--- config.mk ---
export PLATFORM = ihp-sg13g2
export DESIGN_NAME = spi_operand_rx
export DESIGN_NICKNAME = d
export VERILOG_FILES = /design/src/rtl/spi_operand_rx.sv
export SDC_FILE = /design/constraint.sdc
export NUM_CORES = 1
export LEC_CHECK = 0
export BUFFER_PORTS_ARGS = -buffer_cell sg13g2_buf_4
export CAP_MARGIN = 20
export CORE_ASPECT_RATIO = 1.25
export CORE_UTILIZATION = 40
export DETAILED_ROUTE_END_ITERATION = 6
export GPL_ROUTABILITY_DRIVEN = 0
export PLACE_DENSITY_LB_ADDON = 0.2
export SLEW_MARGIN = 40
export SYNTH_ARGS = -nofsm -noshare
export SYNTH_HDL_FRONTEND = slang
export SYNTH_SLANG_ARGS = --single-unit
--- constraint.sdc ---
create_clock -name clk -period 1.35 [get_ports clk]
set_input_delay 0.0675 -clock clk [delete_from_list [all_inputs] [get_ports clk]]
set_output_delay 0.0675 -clock clk [all_outputs]
set_load 0.02 [all_outputs]
--- src/rtl/spi_operand_rx.sv ---
// SPI-slave (mode 0) front end for the 4-bit adder: deserialises {cin, a, b} into
// registered operands with a valid strobe, and returns the captured {c_out, sum} on MISO.
module spi_operand_rx #(
  parameter int W           = 4,
  parameter int SYNC_STAGES = 2
) (
  input  logic         clk,
  input  logic         rst,
  input  logic         sclk,
  input  logic         cs_n,
  input  logic         mosi,
  output logic         miso,
  input  logic [W-1:0] sum,
  input  logic         c_out,
  output logic [W-1:0] op_a,
  output logic [W-1:0] op_b,
  output logic         op_cin,
  output logic         op_valid,
  output logic         frame_err
);

  localparam int FRAME_LEN = 2 * W + 1;
  localparam int CNT_W     = $clog2(FRAME_LEN + 1);
  localparam logic [CNT_W-1:0] LAST_IDX = CNT_W'(FRAME_LEN - 1);

  localparam logic [1:0] S_IDLE  = 2'd0;
  localparam logic [1:0] S_SHIFT = 2'd1;
  localparam logic [1:0] S_HOLD  = 2'd2;

  logic [SYNC_STAGES-1:0] r_sclk_sync;
  logic [SYNC_STAGES-1:0] r_cs_sync;
  logic [SYNC_STAGES-1:0] r_mosi_sync;
  logic                   r_sclk_prev;
  logic                   r_cs_prev;

  logic [SYNC_STAGES:0]   w_sclk_chain;
  logic [SYNC_STAGES:0]   w_cs_chain;
  logic [SYNC_STAGES:0]   w_mosi_chain;
  logic                   w_sclk_s;
  logic                   w_cs_s;
  logic                   w_mosi_s;
  logic                   w_sclk_rise;
  logic                   w_sclk_fall;
  logic                   w_cs_rise;
  logic                   w_cs_fall;

  logic [1:0]             r_state;
  logic [CNT_W-1:0]       r_bit_cnt;
  logic [2*W-1:0]         r_rx_shift;
  logic [2*W:0]           r_tx_shift;
  logic [W:0]             r_result_reg;
  logic [2*W:0]           w_frame;

  // Stage p0: input synchronisers. cs_n resets low so a frame already in flight is never entered.
  assign w_sclk_chain = {r_sclk_sync, sclk};
  assign w_cs_chain   = {r_cs_sync, cs_n};
  assign w_mosi_chain = {r_mosi_sync, mosi};

  always_ff @(posedge clk) begin
    if (rst) begin
      r_sclk_sync <= '0;
      r_cs_sync   <= '0;
      r_mosi_sync <= '0;
      r_sclk_prev <= 1'b0;
      r_cs_prev   <= 1'b0;
    end else begin
      r_sclk_sync <= w_sclk_chain[SYNC_STAGES-1:0];
      r_cs_sync   <= w_cs_chain[SYNC_STAGES-1:0];
      r_mosi_sync <= w_mosi_chain[SYNC_STAGES-1:0];
      r_sclk_prev <= w_sclk_s;
      r_cs_prev   <= w_cs_s;
    end
  end

  assign w_sclk_s    = r_sclk_sync[SYNC_STAGES-1];
  assign w_cs_s      = r_cs_sync[SYNC_STAGES-1];
  assign w_mosi_s    = r_mosi_sync[SYNC_STAGES-1];
  assign w_sclk_rise = w_sclk_s & ~r_sclk_prev;
  assign w_sclk_fall = ~w_sclk_s & r_sclk_prev;
  assign w_cs_rise   = w_cs_s & ~r_cs_prev;
  assign w_cs_fall   = ~w_cs_s & r_cs_prev;

  // The final bit is taken straight from the synchroniser so operands land on the last rise.
  assign w_frame = {r_rx_shift, w_mosi_s};

  // Stage p1: frame FSM, operand registers and result shift-out.
  always_ff @(posedge clk) begin
    if (rst) begin
      r_state    <= S_IDLE;
      r_bit_cnt  <= '0;
      r_rx_shift <= '0;
      r_tx_shift <= '0;
      op_a       <= '0;
      op_b       <= '0;
      op_cin     <= 1'b0;
      op_valid   <= 1'b0;
      frame_err  <= 1'b0;
    end else begin
      op_valid  <= 1'b0;
      frame_err <= 1'b0;
      case (r_state)
        S_IDLE: begin
          r_bit_cnt  <= '0;
          r_tx_shift <= {r_result_reg, {W{1'b0}}};
          if (w_cs_fall) begin
            r_state <= S_SHIFT;
          end
        end
        S_SHIFT: begin
          if (w_cs_rise) begin
            // A deselect coincident with the last rise still completes the frame.
            if (w_sclk_rise && (r_bit_cnt == LAST_IDX)) begin
              op_cin   <= w_frame[2*W];
              op_a     <= w_frame[2*W-1:W];
              op_b     <= w_frame[W-1:0];
              op_valid <= 1'b1;
            end else begin
              frame_err <= 1'b1;
            end
            r_state <= S_IDLE;
          end else if (w_sclk_rise) begin
            r_rx_shift <= w_frame[2*W-1:0];
            r_bit_cnt  <= r_bit_cnt + 1'b1;
            if (r_bit_cnt == LAST_IDX) begin
              op_cin   <= w_frame[2*W];
              op_a     <= w_frame[2*W-1:W];
              op_b     <= w_frame[W-1:0];
              op_valid <= 1'b1;
              r_state  <= S_HOLD;
            end
          end else if (w_sclk_fall) begin
            r_tx_shift <= {r_tx_shift[2*W-1:0], 1'b0};
          end
        end
        S_HOLD: begin
          r_tx_shift <= '0;
          if (w_cs_rise) begin
            r_state <= S_IDLE;
          end
        end
        default: begin
          r_state <= S_IDLE;
        end
      endcase
    end
  end

  // Stage p2: the adder settles during the op_valid cycle; capture its output at the end of it.
  always_ff @(posedge clk) begin
    if (rst) begin
      r_result_reg <= '0;
    end else if (op_valid) begin
      r_result_reg <= {c_out, sum};
    end
  end

  assign miso = ~w_cs_s & r_tx_shift[2*W];

endmodule

---- Word-level counts from Yosys, hierarchy flattened ----
Index checks and enable logic that the tools add are counted.
operators by class
  multiply operators ...................... 0
  multiplexer cells ....................... 30
  add/sub/neg operators ................... 1
  shifts and indexed selects .............. 0
  reduce and logical (&&, ||, !) cells .... 13
  eq/ne operators ......................... 12
  magnitude comparators ................... 0
  div/mod/pow operators ................... 0
  bitwise gates (word level) .............. 11
operators by type and width
  cell                   count
  $mux W4                10
  $mux W9                3
  $pmux W9 S3            1
  $ne A2 B2 Y1 const B   6
  $reduce_and A4 Y1      3
  $mux W2                5
  $mux W1                9
  $pmux W4 S2            1
  $ne A3 B3 Y1 const B   2
  $not A1 Y1             6
  $pmux W2 S3            1
  $reduce_and A3 Y1      2
  $reduce_bool A2 Y1     3
  $and A1 B1 Y1          5
  $add A4 B1 Y4 const B  1
  $eq A4 B4 Y1 const B   1
  $reduce_bool A3 Y1     1
  $reduce_or A3 Y1       1
  $eq A2 B1 Y1 const B   1
  $eq A2 B2 Y1 const B   1
  $logic_not A2 Y1       1
  $ne A2 B1 Y1 const B   1
  $reduce_or A2 Y1       1
  $logic_and A1 B1 Y1    1
storage, ports and cells
  register bits ........................... 47
  memories ................................ 0
  RAM bits ................................ 0
  memory bits (read-only) ................. 0
  logic and storage cells ................. 82
  output and inout port bits .............. 12
  latch bits .............................. 0

---- Logic depth before layout (Yosys ltp) ----
Gate-level depths: netlist of the first run.
  depth in word-level cells ............... 6
  mapped depth ............................ 5
  depth with buffers taken out ............ 4

---- Worst setup path before layout of the first run ----
No wires, ideal clock.
  path type ............................... reg-to-reg
  from .................................... register r_state[0]
  to ...................................... register op_b[1]
  data required time ...................... 1224 ps
  slack ................................... 463 ps
  library setup time ...................... 126 ps
  cell stages (with the launch flop) ...... 6
  buffers on the path ..................... 1
  arrival ................................. 761 ps
  path through ............................ dfrbpq_1 nor2b_2 and4_1 buf_8 nand2_2 a21oi_2
on the way
  word-level cells in the longest chain between the ends .. 2
ends and longest elaborated chain
  what                                RTL line  source
  start: declaration                  47        logic [1:0] r_state;
  start signal: assignment            89        r_state <= S_IDLE;
  start signal: assignment            106       r_state <= S_SHIFT;
  start signal: assignment            120       r_state <= S_IDLE;
  $eq A2 B1 Y1                        101       case (r_state)
  $reduce_and A4 Y1 (no source line)  n/a
  end signal: assignment              115       op_b <= w_frame[W-1:0];
  end signal: assignment              127       op_b <= w_frame[W-1:0];
  end: declaration                    16        output logic [W-1:0] op_b,
No other way between the ends.
A chain may end at the register's enable or synchronous reset.

---- Final worst setup path of the first run ----
  from .................................... register r_state[0]
  to ...................................... register op_a[1]
on the way
  word-level cells in the longest chain between the ends .. 2
ends and longest elaborated chain
  what                                RTL line  source
  $eq A2 B1 Y1                        101
  $reduce_and A4 Y1 (no source line)  n/a
  end signal: assignment              114       op_a <= w_frame[2*W-1:W];
  end signal: assignment              126       op_a <= w_frame[2*W-1:W];
  end: declaration                    15        output logic [W-1:0] op_a,
No other way between the ends.

==> results.md, run 1 <==
* Fin Setup TNS at 0 ns
* Hpwl dp at between 4000 and 5000 um
* Synth Cell Area at approximately 0.0037 mm^2
* FF-to-FF path depth at 5
* ANT nets after route at 0
* Initial antenna violation count at 0
* Gate Count Post-Synth at 203
* Bufs on Longest Clock Path at 2
* Final Max Slew Viols at 0
* Crit Path Max Fanout at 7
* # rows at 28
* Initial core utilization at 0.409
* CP endpoint kind: register
* Simple-Gate Fraction of Synth Area at 0.236
* Max FFs per register at 8
* Max Cap Viol at 0
* Vias in the first global route at about 1500
* Worst-Skew Late Latency at approximately 0.23 ns
* 1st-iter DRT viols at 64
* Min-Delay Path Class: register to register
* Die width at approximately 120 um
* Status: finished, final reports clean
* Leak pwr at 297 nW
* Post-synthesis compound-gate area fraction at 0.120
* DR vias at 1530
* Layout Area Growth over Synthesis at 24.5%
* First-pass GRT wire length at 9360 um
* CTS tree: done
* Req. time, crit path at 1.45 ns
* Routed vias/inst at 5.22
* Router iterations before antenna repair at 4
* CTS H-tree lvls at 3
* Final setup fails at 0
* Final Cycle Share at 0.831
* Tap cells at 0
* CTS clk-pin slew, worst paths at 0.05 ns
* Cell taking the most area after synthesis: dfrbpq_1
* Clk pwr share at 0.229
* Internal power at between 2 and 2.5 mW
* IO Port Bufs at 21
* DRC viols at 0
* CTS Buf Count at 9
* Synth top area cells: dfrbpq_1 57%, nand2_1 7.3%, a21oi_1 4.4%
* Yosys top cell area share at 0.569
* Hold path depth at 1
* CTS resizes at 0
* Synthesized flop and latch total at 43
* Max-fanout violation count at 0
* Drt wl/cell at 19.8 um
* YS warnings at 1
* Global route overflow at 0
* Switching part of the total at 0.142
* Die ar. at 0.0172 mm^2
* Logic pwr share at 0.037
* Clock Sinks at 43
* Post-layout min period at 1.12 ns
* IO Pins at 22
* Power Dens Cells at 513 mW/mm^2
* Netlist cell types at 27
* Sequential share of the synthesized area at 0.569
* Largest net degree at the start of global routing at 9
* Crit start category: register
* Core box area at about 0.009 mm^2
* CP Class: register to register
* Sequential share of power at 0.735
* Final nets at 300
* GRT Total Usage at 0.0506
* Main combinational cell family by area after synthesis: simple AND/OR/NAND/NOR gates
* Ant diodes at 0
* Slew @ Worst Pin at 0.270 ns
* Average cell area after synthesis at ~18 um^2
* Die height at between 100 and 150 um
* Clk_skew at 0.00465 ns
* Achievable Freq at 891 MHz
* Worst VDD drop at around 3.1 mV
* Slew HR at 0.892
* NetSw at 0.335 mW
* Post-synthesis mux area share at 0.0343
* Layout cell share with drive strength beyond 1 at 0.201
* WP data arrival at 1.22 ns
* WHS at about 0.26 ns
* RSZ-0062 raised after global routing: false
* CTS root buffer: buf_4
* Xor-xnor portion of the synthesized cell area at 0
* Final WL at between 5000 and 6000 um
* Count of final hold-check violations at 0
worst paths after layout:
kind / endpoint / slack, ns / start
worst max-delay path: op_a[1]$_SDFFE_PP0P_ / 0.23 / r_state[0]$_SDFFE_PP0P_
worst min-delay path: r_mosi_sync[1]$_SDFF_PP0_ / 0.26 / r_mosi_sync[0]$_SDFF_PP0_
worst max register to register: op_a[1]$_SDFFE_PP0P_ / 0.23 / r_state[0]$_SDFFE_PP0P_
worst min register to register: r_mosi_sync[1]$_SDFF_PP0_ / 0.26 / r_mosi_sync[0]$_SDFF_PP0_
cells in the mapped netlist:
master     n
nor3_1     3
a221oi_1   4
and2_1     1
nor2_1     8
tiehi      1
inv_1      3
nor2b_2    3
buf_8      2
inv_2      1
a21oi_2   11
o21ai_1    1
nand2_1   37
and4_1     1
dfrbpq_1  43
nand4_1    2
buf_2      2
nand2b_1   9
mux2_1     7
nand2_2   10
nand2b_2   2
a22oi_1    5
a21oi_1   18
nor4_1     2
buf_1      7
nor2b_1   11
nand3_1    7
nor3_2     2
final cells by class:
type | count | area (um^2)
inverters | 4 | 23.6
clock inverters | 5 | 27.2
tie cells | 43 | 312
fillers | 526 | 4440
multi-input cells | 144 | 1450
repair buffers | 45 | 561
clock buffers | 9 | 131
flip-flops and latches | 43 | 2110
power groups by stage:
stage / sequential [mW] / clock [mW] / combinational [mW]
2_1_floorplan: 1.76 / 0 / 0.0452
3_3_place_gp: 1.76 / 0 / 0.0691
3_5_place_dp: 1.76 / 0 / 0.0692
4_1_cts: 1.74 / 0.566 / 0.0782
5_1_grt: 1.73 / 0.618 / 0.0963
6_report: 1.74 / 0.541 / 0.0867
logic make-up after synthesis:
family / count (synthesis)
muxes: 7
DFF: 43
and+or+nand+nor: 98
AOI/OAI and AO/OA: 39
buffers and inverters: 15
other: 1
metal layers:
layer / wire length [um] / vias to the layer above / track usage
Metal5: 0 / - / 0
Metal4: 120 / 0 / 0
Metal3: 2330 / 28 / 0.0726
Metal2: 3350 / 643 / 0.137
Metal1: - / 859 / -
cells in the final DEF, fill, tap and decap left out:
cell	count
dfrbpq_1	43
tiehi	43
nand2_1	37
buf_4	30
a21oi_1	18
buf_1	15
nor2b_1	11
a21oi_2	11
nand2_2	10
nand2b_1	9
dlygate4sd3_1	9
inv_1	8
nor2_1	8
nand3_1	7
mux2_1	7
a22oi_1	5
a221oi_1	4
nor2b_2	3
nor3_1	3
nor4_1	2
nand2b_2	2
nand4_1	2
nor3_2	2
o21ai_1	1
and4_1	1
inv_2	1
and2_1	1
per-stage QoR:
stage / util / power [mW] / std cells / instance area [um^2] / worst slack [ns]
global placement: 0.476 / 1.83 / 270 / 4300 / 0.288
floorplan: - / 1.80 / 245 / 4000 / 0.463
global route: 0.509 / 2.45 / 293 / 4610 / 0.155
detailed placement: 0.476 / 1.83 / 270 / 4300 / 0.257
finish: 0.509 / 2.36 / 293 / 4610 / 0.228
CTS: 0.502 / 2.38 / 289 / 4540 / 0.228
what timing repair did:
| item | in CTS | in global routing |
|---|---|---|
| setup buffers | 0 | 0 |
| hold endpoints to repair | 7 | 4 |
| hold buffers | 5 | 4 |
worst max-delay path, cell delays in order (launching register included):
cell and delay (ns):
dfrbpq_1 0.26, nor2b_2 0.20, and4_1 0.20, buf_1 0.19, nand2_2 0.10, a21oi_2 0.06
Power figures use the tool's default switching activity.
==> run 2, diff against run 1 <==
--- a/config.mk
+++ b/config.mk
@@ -5,6 +5,7 @@
 export SDC_FILE = /design/constraint.sdc
 export NUM_CORES = 1
 export LEC_CHECK = 0
+export ABC_AREA = 1
 export BUFFER_PORTS_ARGS = -buffer_cell sg13g2_buf_4
 export CAP_MARGIN = 20
 export CORE_ASPECT_RATIO = 1.25
==> constraint.sdc (replaced) <==
create_clock -name clk -period 0.9 [get_ports clk]
set_input_delay 0.045 -clock clk [delete_from_list [all_inputs] [get_ports clk]]
set_output_delay 0.045 -clock clk [all_outputs]
set_load 0.02 [all_outputs]
==> run 2 against run 1 <==
Against the previous run:
- maximum frequency up 26%
- hold slack worse by 0.24 ns
- first-iteration DRC count up 64%
- cell area up 8.7%
- via count up 9.5%
- die area up 0.36%
- largest cell class unchanged
- largest power group unchanged
==> results.md, run 2 <==
* Final WL at 5810 um (+0.16%)
* Leak pwr at 275 nW (-7.2%)
* IO Pins at 22 (unchanged)
* Clk pwr share at 0.227 (-0.002)
* Worst-Skew Late Latency at 0.23 ns (about the same)
* Final Max Slew Viols at 0 (unchanged)
* CTS H-tree lvls at 3 (unchanged)
* Power Dens Cells at 715 mW/mm^2 (+39%)
* Simple-Gate Fraction of Synth Area at 0.306 (+0.0691)
* Req. time, crit path at 1.01 ns (-0.44 ns)
* Clk_skew at 0.00655 ns (+0.00190 ns)
* Crit start category: register
* Min-Delay Path Class: input pin to register
* Hpwl dp at 4220 um (-3.3%)
* Layout Utilization at 0.551 (+0.0414)
* Largest net degree at the start of global routing at 9 (unchanged)
* Worst VDD drop at 6.93 mV (+120%)
* IO Port Bufs at 21 (unchanged)
* Wire length on Metal3 at 2420 um (+4.1%)
* # rows at 28 (unchanged)
* Post-synthesis compound-gate area fraction at 0.0586 (-0.0615)
* WP data arrival at 1.00 ns (-0.22 ns)
* Metal4 WL at 92 um (-23%)
* Initial antenna violation count at 0 (unchanged)
* Logic pwr share at 0.044 (+0.007)
* Most frequent cells in the layout: 43 x tiehi, 39 x dfrbpq_1, 32 x inv_1, 32 x nor2_2, 31 x buf_4
* Switching part of the total at 0.146 (+0.00437)
* Final nets at 357 (+19%)
* Bufs on Longest Clock Path at 2 (unchanged)
* Synthesized flop and latch total at 43 (unchanged)
* CTS root buffer: buf_4
* Layout cell share with drive strength beyond 1 at 0.280 (+0.0786)
* Max Cap Viol at 0 (unchanged)
* Tap cells at 0 (unchanged)
* Post-synthesis mux area share at 0 (-0.0343)
* 1st-iter DRT viols at 105 (+64%)
* Cell taking the most area after synthesis: dfrbpq_1
* Initial core utilization at 0.409 (about the same)
* Fin Setup TNS at 0 ns (unchanged)
* Commonest non-fill, non-tap cell in the layout: tiehi
* Final Cycle Share at 0.987 (+0.156)
* Vias in the first global route at 1704 (+13%)
* Drt wl/cell at 16.6 um (-16%)
* Ant diodes at 0 (unchanged)
* First-pass GRT wire length at 9470 um (+1.2%)
* Achievable Freq at 1130 MHz (+26%)
* Global route overflow at 0 (unchanged)
* Slew @ Worst Pin at 0.188 ns (-0.0820 ns)
* NetSw at 0.523 mW (+56%)
* GRT Total Usage at 0.0490 (-0.00167)
* Die ar. at 0.0173 mm^2 (+0.36%)
* Max FFs per register at 8 (unchanged)
* CTS tree: done
* Gate Count Post-Synth at 242 (+19%)
* Core box area at 0.00909 mm^2 (+0.56%)
* Routed vias/inst at 4.79 (-8.4%)
* Main combinational cell family by area after synthesis: simple AND/OR/NAND/NOR gates
* Average cell area after synthesis at 15.4 um^2 (-16%)
* Placed insts at 322 (+19%)
* RSZ-0062 raised after global routing: true
* Final std cells w/o fill at 350 (+19%)
* WHS at 0.0221 ns (-0.240 ns)
* CP Class: register to register
* YS warnings at 1 (unchanged)
* CTS clk-pin slew, worst paths at 0.05 ns (about the same)
* Leading cell types by count after synthesis: 51 x nor2_1, 43 x dfrbpq_1, 31 x nand2_1
* Status: finished, final reports clean
* Die height at 143 um (+0.18%)
* Sequential share of the synthesized area at 0.567 (-0.00281)
* Metal2 Routed Length at 3300 um (-1.7%)
* Count leader, synth: nor2_1
* DR vias at 1675 (+9.5%)
* Netlist cell types at 20 (-26%)
* Synth top area cells: dfrbpq_1 57%, nor2_1 10%, nand2_1 6.1%
* Max-fanout violation count at 0 (unchanged)
* Synth Cell Area at 0.00372 mm^2 (+0.49%)
* Slew HR at 0.925 (+0.0327)
* Layout Area Growth over Synthesis at 34.7%
* Clock Sinks at 43 (unchanged)
* CP endpoint kind: register
* CTS Buf Count at 9 (unchanged)
* Die width at 121 um (+0.17%)
* ANT nets after route at 0 (unchanged)
* Sequential share of power at 0.729 (-0.006)
* Final setup fails at 0 (unchanged)
* Router iterations before antenna repair at 4 (unchanged)
* Xor-xnor portion of the synthesized cell area at 0.00390 (+0.00390)
* Yosys top cell area share at 0.567 (-0.00281)
* Internal power at 3.06 mW (+51%)
* Post-layout min period at 0.888 ns (-0.234 ns)
* Count of final hold-check violations at 0 (unchanged)
* Most used DFF post-synth: dfrbpq_1
* Crit Path Max Fanout at 4 (-3)
* DRC viols at 0 (unchanged)
[run 2: final timing paths]
check / start / endpoint / slack, ns / depth (start not counted)
setup / recovery: r_sclk_prev$_SDFF_PP0_ / r_state[1]$_SDFFE_PP0P_ / 0.01 / 8
hold / removal: sum[1] / r_result_reg[1]$_SDFFE_PP0P_ / 0.02 / 3
setup reg to reg: r_sclk_prev$_SDFF_PP0_ / r_state[1]$_SDFFE_PP0P_ / 0.01 / 8
hold reg to reg: r_cs_sync[0]$_SDFF_PP0_ / r_cs_sync[1]$_SDFF_PP0_ / 0.26 / 1
[run 2: timing repair]
action	4_1_cts	5_1_grt
setup buffers	1	9
setup endpoints to repair	2	27
hold endpoints to repair	6	0
resized for setup	0	43
hold buffers	5	0
pin swaps	3	20
[run 2: critical path, cell delays in order (launching register included)]
cell      delay [ns]
dfrbpq_2        0.20
inv_4           0.03
nand2_2         0.06
nor2_2          0.11
nand2_2         0.07
buf_2           0.10
nor2_1          0.07
nor2_1          0.05
nor2_2          0.07
[run 2: layout make-up]
class	instances	area [um^2]
flip-flops and latches	43	2110
repair buffers	59	729
tie cells	43	312
inverters	31	191
clock inverters	5	27.2
fillers	535	4080
multi-input cells	160	1510
clock buffers	9	131
[run 2: power groups by stage]
stage	clock [mW]	sequential, mW	combinational (mW)
2_1_floorplan	0	2.64	0.0829
3_3_place_gp	0	2.64	0.133
3_5_place_dp	0	2.64	0.134
4_1_cts	0.847	2.61	0.148
5_1_grt	0.919	2.61	0.179
6_report	0.812	2.61	0.159
[run 2: kinds of logic (layout without fill, tap and decap cells)]
family | after synthesis | after routing
and+or+nand+nor | 135 | 135
buffers and inverters | 38 | 104
DFF | 43 | 43
other | 1 | 43
AOI/OAI and AO/OA | 24 | 24
xor gates and xnor gates | 1 | 1
[run 2: metal layers]
layer | vias up | part of all wire | track usage
Metal5 | - | 0 | 0
Metal4 | 0 | 0.016 | 0
Metal3 | 14 | 0.42 | 0.0804
Metal2 | 689 | 0.57 | 0.120
Metal1 | 972 | - | -
[run 2: stage by stage]
| step | worst slack (ns) | instance area (um^2) | total power, mW |
|---|---|---|---|
| 3_3_place_gp | 0.0288 | 4510 | 2.77 |
| 2_1_floorplan | 0.0180 | 4020 | 2.72 |
| 5_1_grt | -0.0551 | 5010 | 3.71 |
| 4_1_cts | 0.00227 | 4760 | 3.60 |
| 3_5_place_dp | 0.0109 | 4510 | 2.78 |
| 6_report | 0.0115 | 5010 | 3.58 |
==> run 3, diff against run 2 <==
--- a/config.mk
+++ b/config.mk
@@ -8,7 +8,6 @@
 export ABC_AREA = 1
 export BUFFER_PORTS_ARGS = -buffer_cell sg13g2_buf_4
 export CAP_MARGIN = 20
-export CORE_ASPECT_RATIO = 1.25
 export CORE_UTILIZATION = 40
 export DETAILED_ROUTE_END_ITERATION = 6
 export GPL_ROUTABILITY_DRIVEN = 0
==> run 3 against run 2 <==
Against the previous run:
- clock skew is 0.0018 ns lower
- highest routed layer unchanged
- total power hardly changed
- sequential share of layout area increased by 0.49 points
- sequential power hardly changed
- via count increased by 3.2%
- sequential cell count stayed put
- largest cell class unchanged
==> results.md, run 3 (same netlist as run 2, synthesis figures left out) <==
* Max FFs per register at 8 (unchanged)
* Final WL at 5920 um (+1.9%)
* CTS tree: done
* ANT nets after route at 0 (unchanged)
* Bufs on Longest Clock Path at 2 (unchanged)
* Hold path depth at 3 (unchanged)
* DR vias at 1729 (+3.2%)
* Count of final hold-check violations at 0 (unchanged)
* CP endpoint kind: register
* Slew @ Worst Pin at 0.172 ns (-0.0163 ns)
* Drt wl/cell at 16.9 um (+1.9%)
* Power Dens Cells at 723 mW/mm^2 (+1.1%)
* Leak pwr at 281 nW (+2.0%)
* Final nets at 357 (unchanged)
* Crit start category: register
* Router iterations before antenna repair at 4 (unchanged)
* NetSw at 0.514 mW (-1.6%)
* Slew HR at 0.931 (+0.00650)
* Logic pwr share at 0.046 (+0.002)
* Worst VDD drop at 4.82 mV (-30%)
* DRC viols at 0 (unchanged)
* Most frequent cells in the layout: 43 x tiehi, 40 x nor2_1, 39 x dfrbpq_1, 30 x inv_1, 30 x buf_4
* Ant diodes at 0 (unchanged)
* Tap cells at 0 (unchanged)
* Die width at 131 um (+8.4%)
* Sequential share of power at 0.730 (about the same)
* Status: finished, final reports clean
* CTS clk-pin slew, worst paths at 0.04 ns (about the same)
* Initial antenna violation count at 0 (unchanged)
* Clk_skew at 0.00476 ns (-0.00179 ns)
* Vias in the first global route at 1811 (+6.3%)
* Req. time, crit path at 1.00 ns (about the same)
* GRT Total Usage at 0.0489 (about the same)
* Internal power at 3.06 mW (+0.15%)
* WP data arrival at 0.97 ns (-0.03 ns)
* Post-layout min period at 0.874 ns (-0.0144 ns)
* IO Port Bufs at 21 (unchanged)
* First-pass GRT wire length at 9600 um (+1.4%)
* Hpwl dp at 4430 um (+4.8%)
* Final std cells w/o fill at 350 (unchanged)
* 1st-iter DRT viols at 55 (-48%)
* Worst-Skew Late Latency at 0.22 ns (about the same)
* CP Class: register to register
* Max-fanout violation count at 0 (unchanged)
* Min-Delay Path Class: input pin to register
* CTS root buffer: buf_4
* Routed vias/inst at 4.94 (+3.2%)
* Global route overflow at 0 (unchanged)
* Clock Sinks at 43 (unchanged)
* Die ar. at 0.0173 mm^2 (-0.25%)
* Placed Instance Area at 0.00452 mm^2 (+0.16%)
* Achievable Freq at 1140 MHz (+1.6%)
* Max Cap Viol at 0 (unchanged)
* Placed insts at 324 (+0.62%)
* Core box area at 0.00907 mm^2 (-0.24%)
* Layout Area Growth over Synthesis at 33.2%
* Layout cell share with drive strength beyond 1 at 0.249 (-0.0314)
* RSZ-0062 raised after global routing: true
* Die height at 131 um (-8.0%)
* Final Cycle Share at 0.971 (-0.0159)
* Final Max Slew Viols at 0 (unchanged)
* Largest net degree at the start of global routing at 9 (unchanged)
* Switching part of the total at 0.144 (-0.00213)
* Final instance area at 0.00495 mm^2 (-1.2%)
* # rows at 25 (-11%)
* CTS Buf Count at 9 (unchanged)
* Clk pwr share at 0.224 (-0.003)
* Crit Path Max Fanout at 4 (unchanged)
* Commonest non-fill, non-tap cell in the layout: tiehi
* CTS H-tree lvls at 3 (unchanged)
* Final setup fails at 0 (unchanged)
* FF-to-FF path depth at 7 (-1)
* Initial core utilization at 0.410 (+0.000981)
* FILL cells at 522 (-2.4%)
* IO Pins at 22 (unchanged)
[run 3: cell types whose count changed in the layout (fill, tap and decap cells not counted)]
cell	delta
dlygate4sd3_1	+1
nor2_1	+11
buf_1	-1
nor3_2	-1
inv_1	-2
buf_4	-1
nor2_2	-11
nand2_1	+1
inv_2	+2
nand2_2	-1
buf_2	+2
buf_8	-1
nor3_1	+1
[run 3: critical path, stage by stage, from the launching register on]
cell      delay [ns]
dfrbpq_2        0.22
buf_1           0.12
inv_1           0.07
nor2_1          0.07
nand2_1         0.05
nand2_1         0.07
o21ai_1         0.07
nor2_1          0.08
[run 3: through the flow]
step	setup slack, ns	power, mW	util	TNS [ns]	hold WS [ns]
after detailed placement	-0.0343	2.78	0.498	-0.106	0.198
after CTS	0.00219	3.60	0.530	0	0.0162
after floorplan	0.0180	2.72	-	0	0.135
after global routing	-0.0586	3.72	0.546	-0.385	0.0196
final	0.0259	3.58	0.546	0	0.0301
after global placement	-0.0151	2.78	0.498	-0.0559	0.198
[run 3: final cells by class]
cell class | count | area, um^2 | share of cell area
Timing Repair Buffer | 59 | 719 | 0.145
Clock buffer | 9 | 131 | 0.0264
Tie cell | 43 | 312 | 0.0630
Clock inverter | 5 | 27.2 | 0.00550
Multi-Input combinational cell | 160 | 1460 | 0.294
Sequential cell | 43 | 2110 | 0.427
Inverter | 31 | 194 | 0.0392
[run 3: routing by layer]
layer	vias up	GRT usage	wire length, um
Metal5	-	0	0
Metal4	0	0	118
Metal3	16	0.0879	2790
Metal2	740	0.110	3010
Metal1	973	-	-
[run 3: path summary, 6_finish.rpt]
path / slack, ns / from / endpoint
setup / recovery: 0.03 / r_state[1]$_SDFFE_PP0P_ / r_state[1]$_SDFFE_PP0P_
hold / removal: 0.03 / c_out / r_result_reg[4]$_SDFFE_PP0P_
setup reg to reg: 0.03 / r_state[1]$_SDFFE_PP0P_ / r_state[1]$_SDFFE_PP0P_
hold reg to reg: 0.26 / r_mosi_sync[0]$_SDFF_PP0_ / r_mosi_sync[1]$_SDFF_PP0_
[run 3: timing repair]
action | 4_1_cts | 5_1_grt
setup buffers | 2 | 4
hold endpoints to repair | 7 | 0
gates resized for setup | 3 | 28
pin swaps | 2 | 11
hold buffers | 6 | 0
endpoints found under the setup margin | 9 | 27
[run 3: power groups by stage]
| stage | Clock, mW | Combinational, mW | Sequential (mW) |
|---|---|---|---|
| finish | 0.801 | 0.165 | 2.61 |
| global route | 0.926 | 0.185 | 2.61 |
| CTS | 0.836 | 0.155 | 2.61 |
| detailed placement | 0 | 0.135 | 2.64 |
| global placement | 0 | 0.134 | 2.64 |
| floorplan | 0 | 0.0829 | 2.64 |
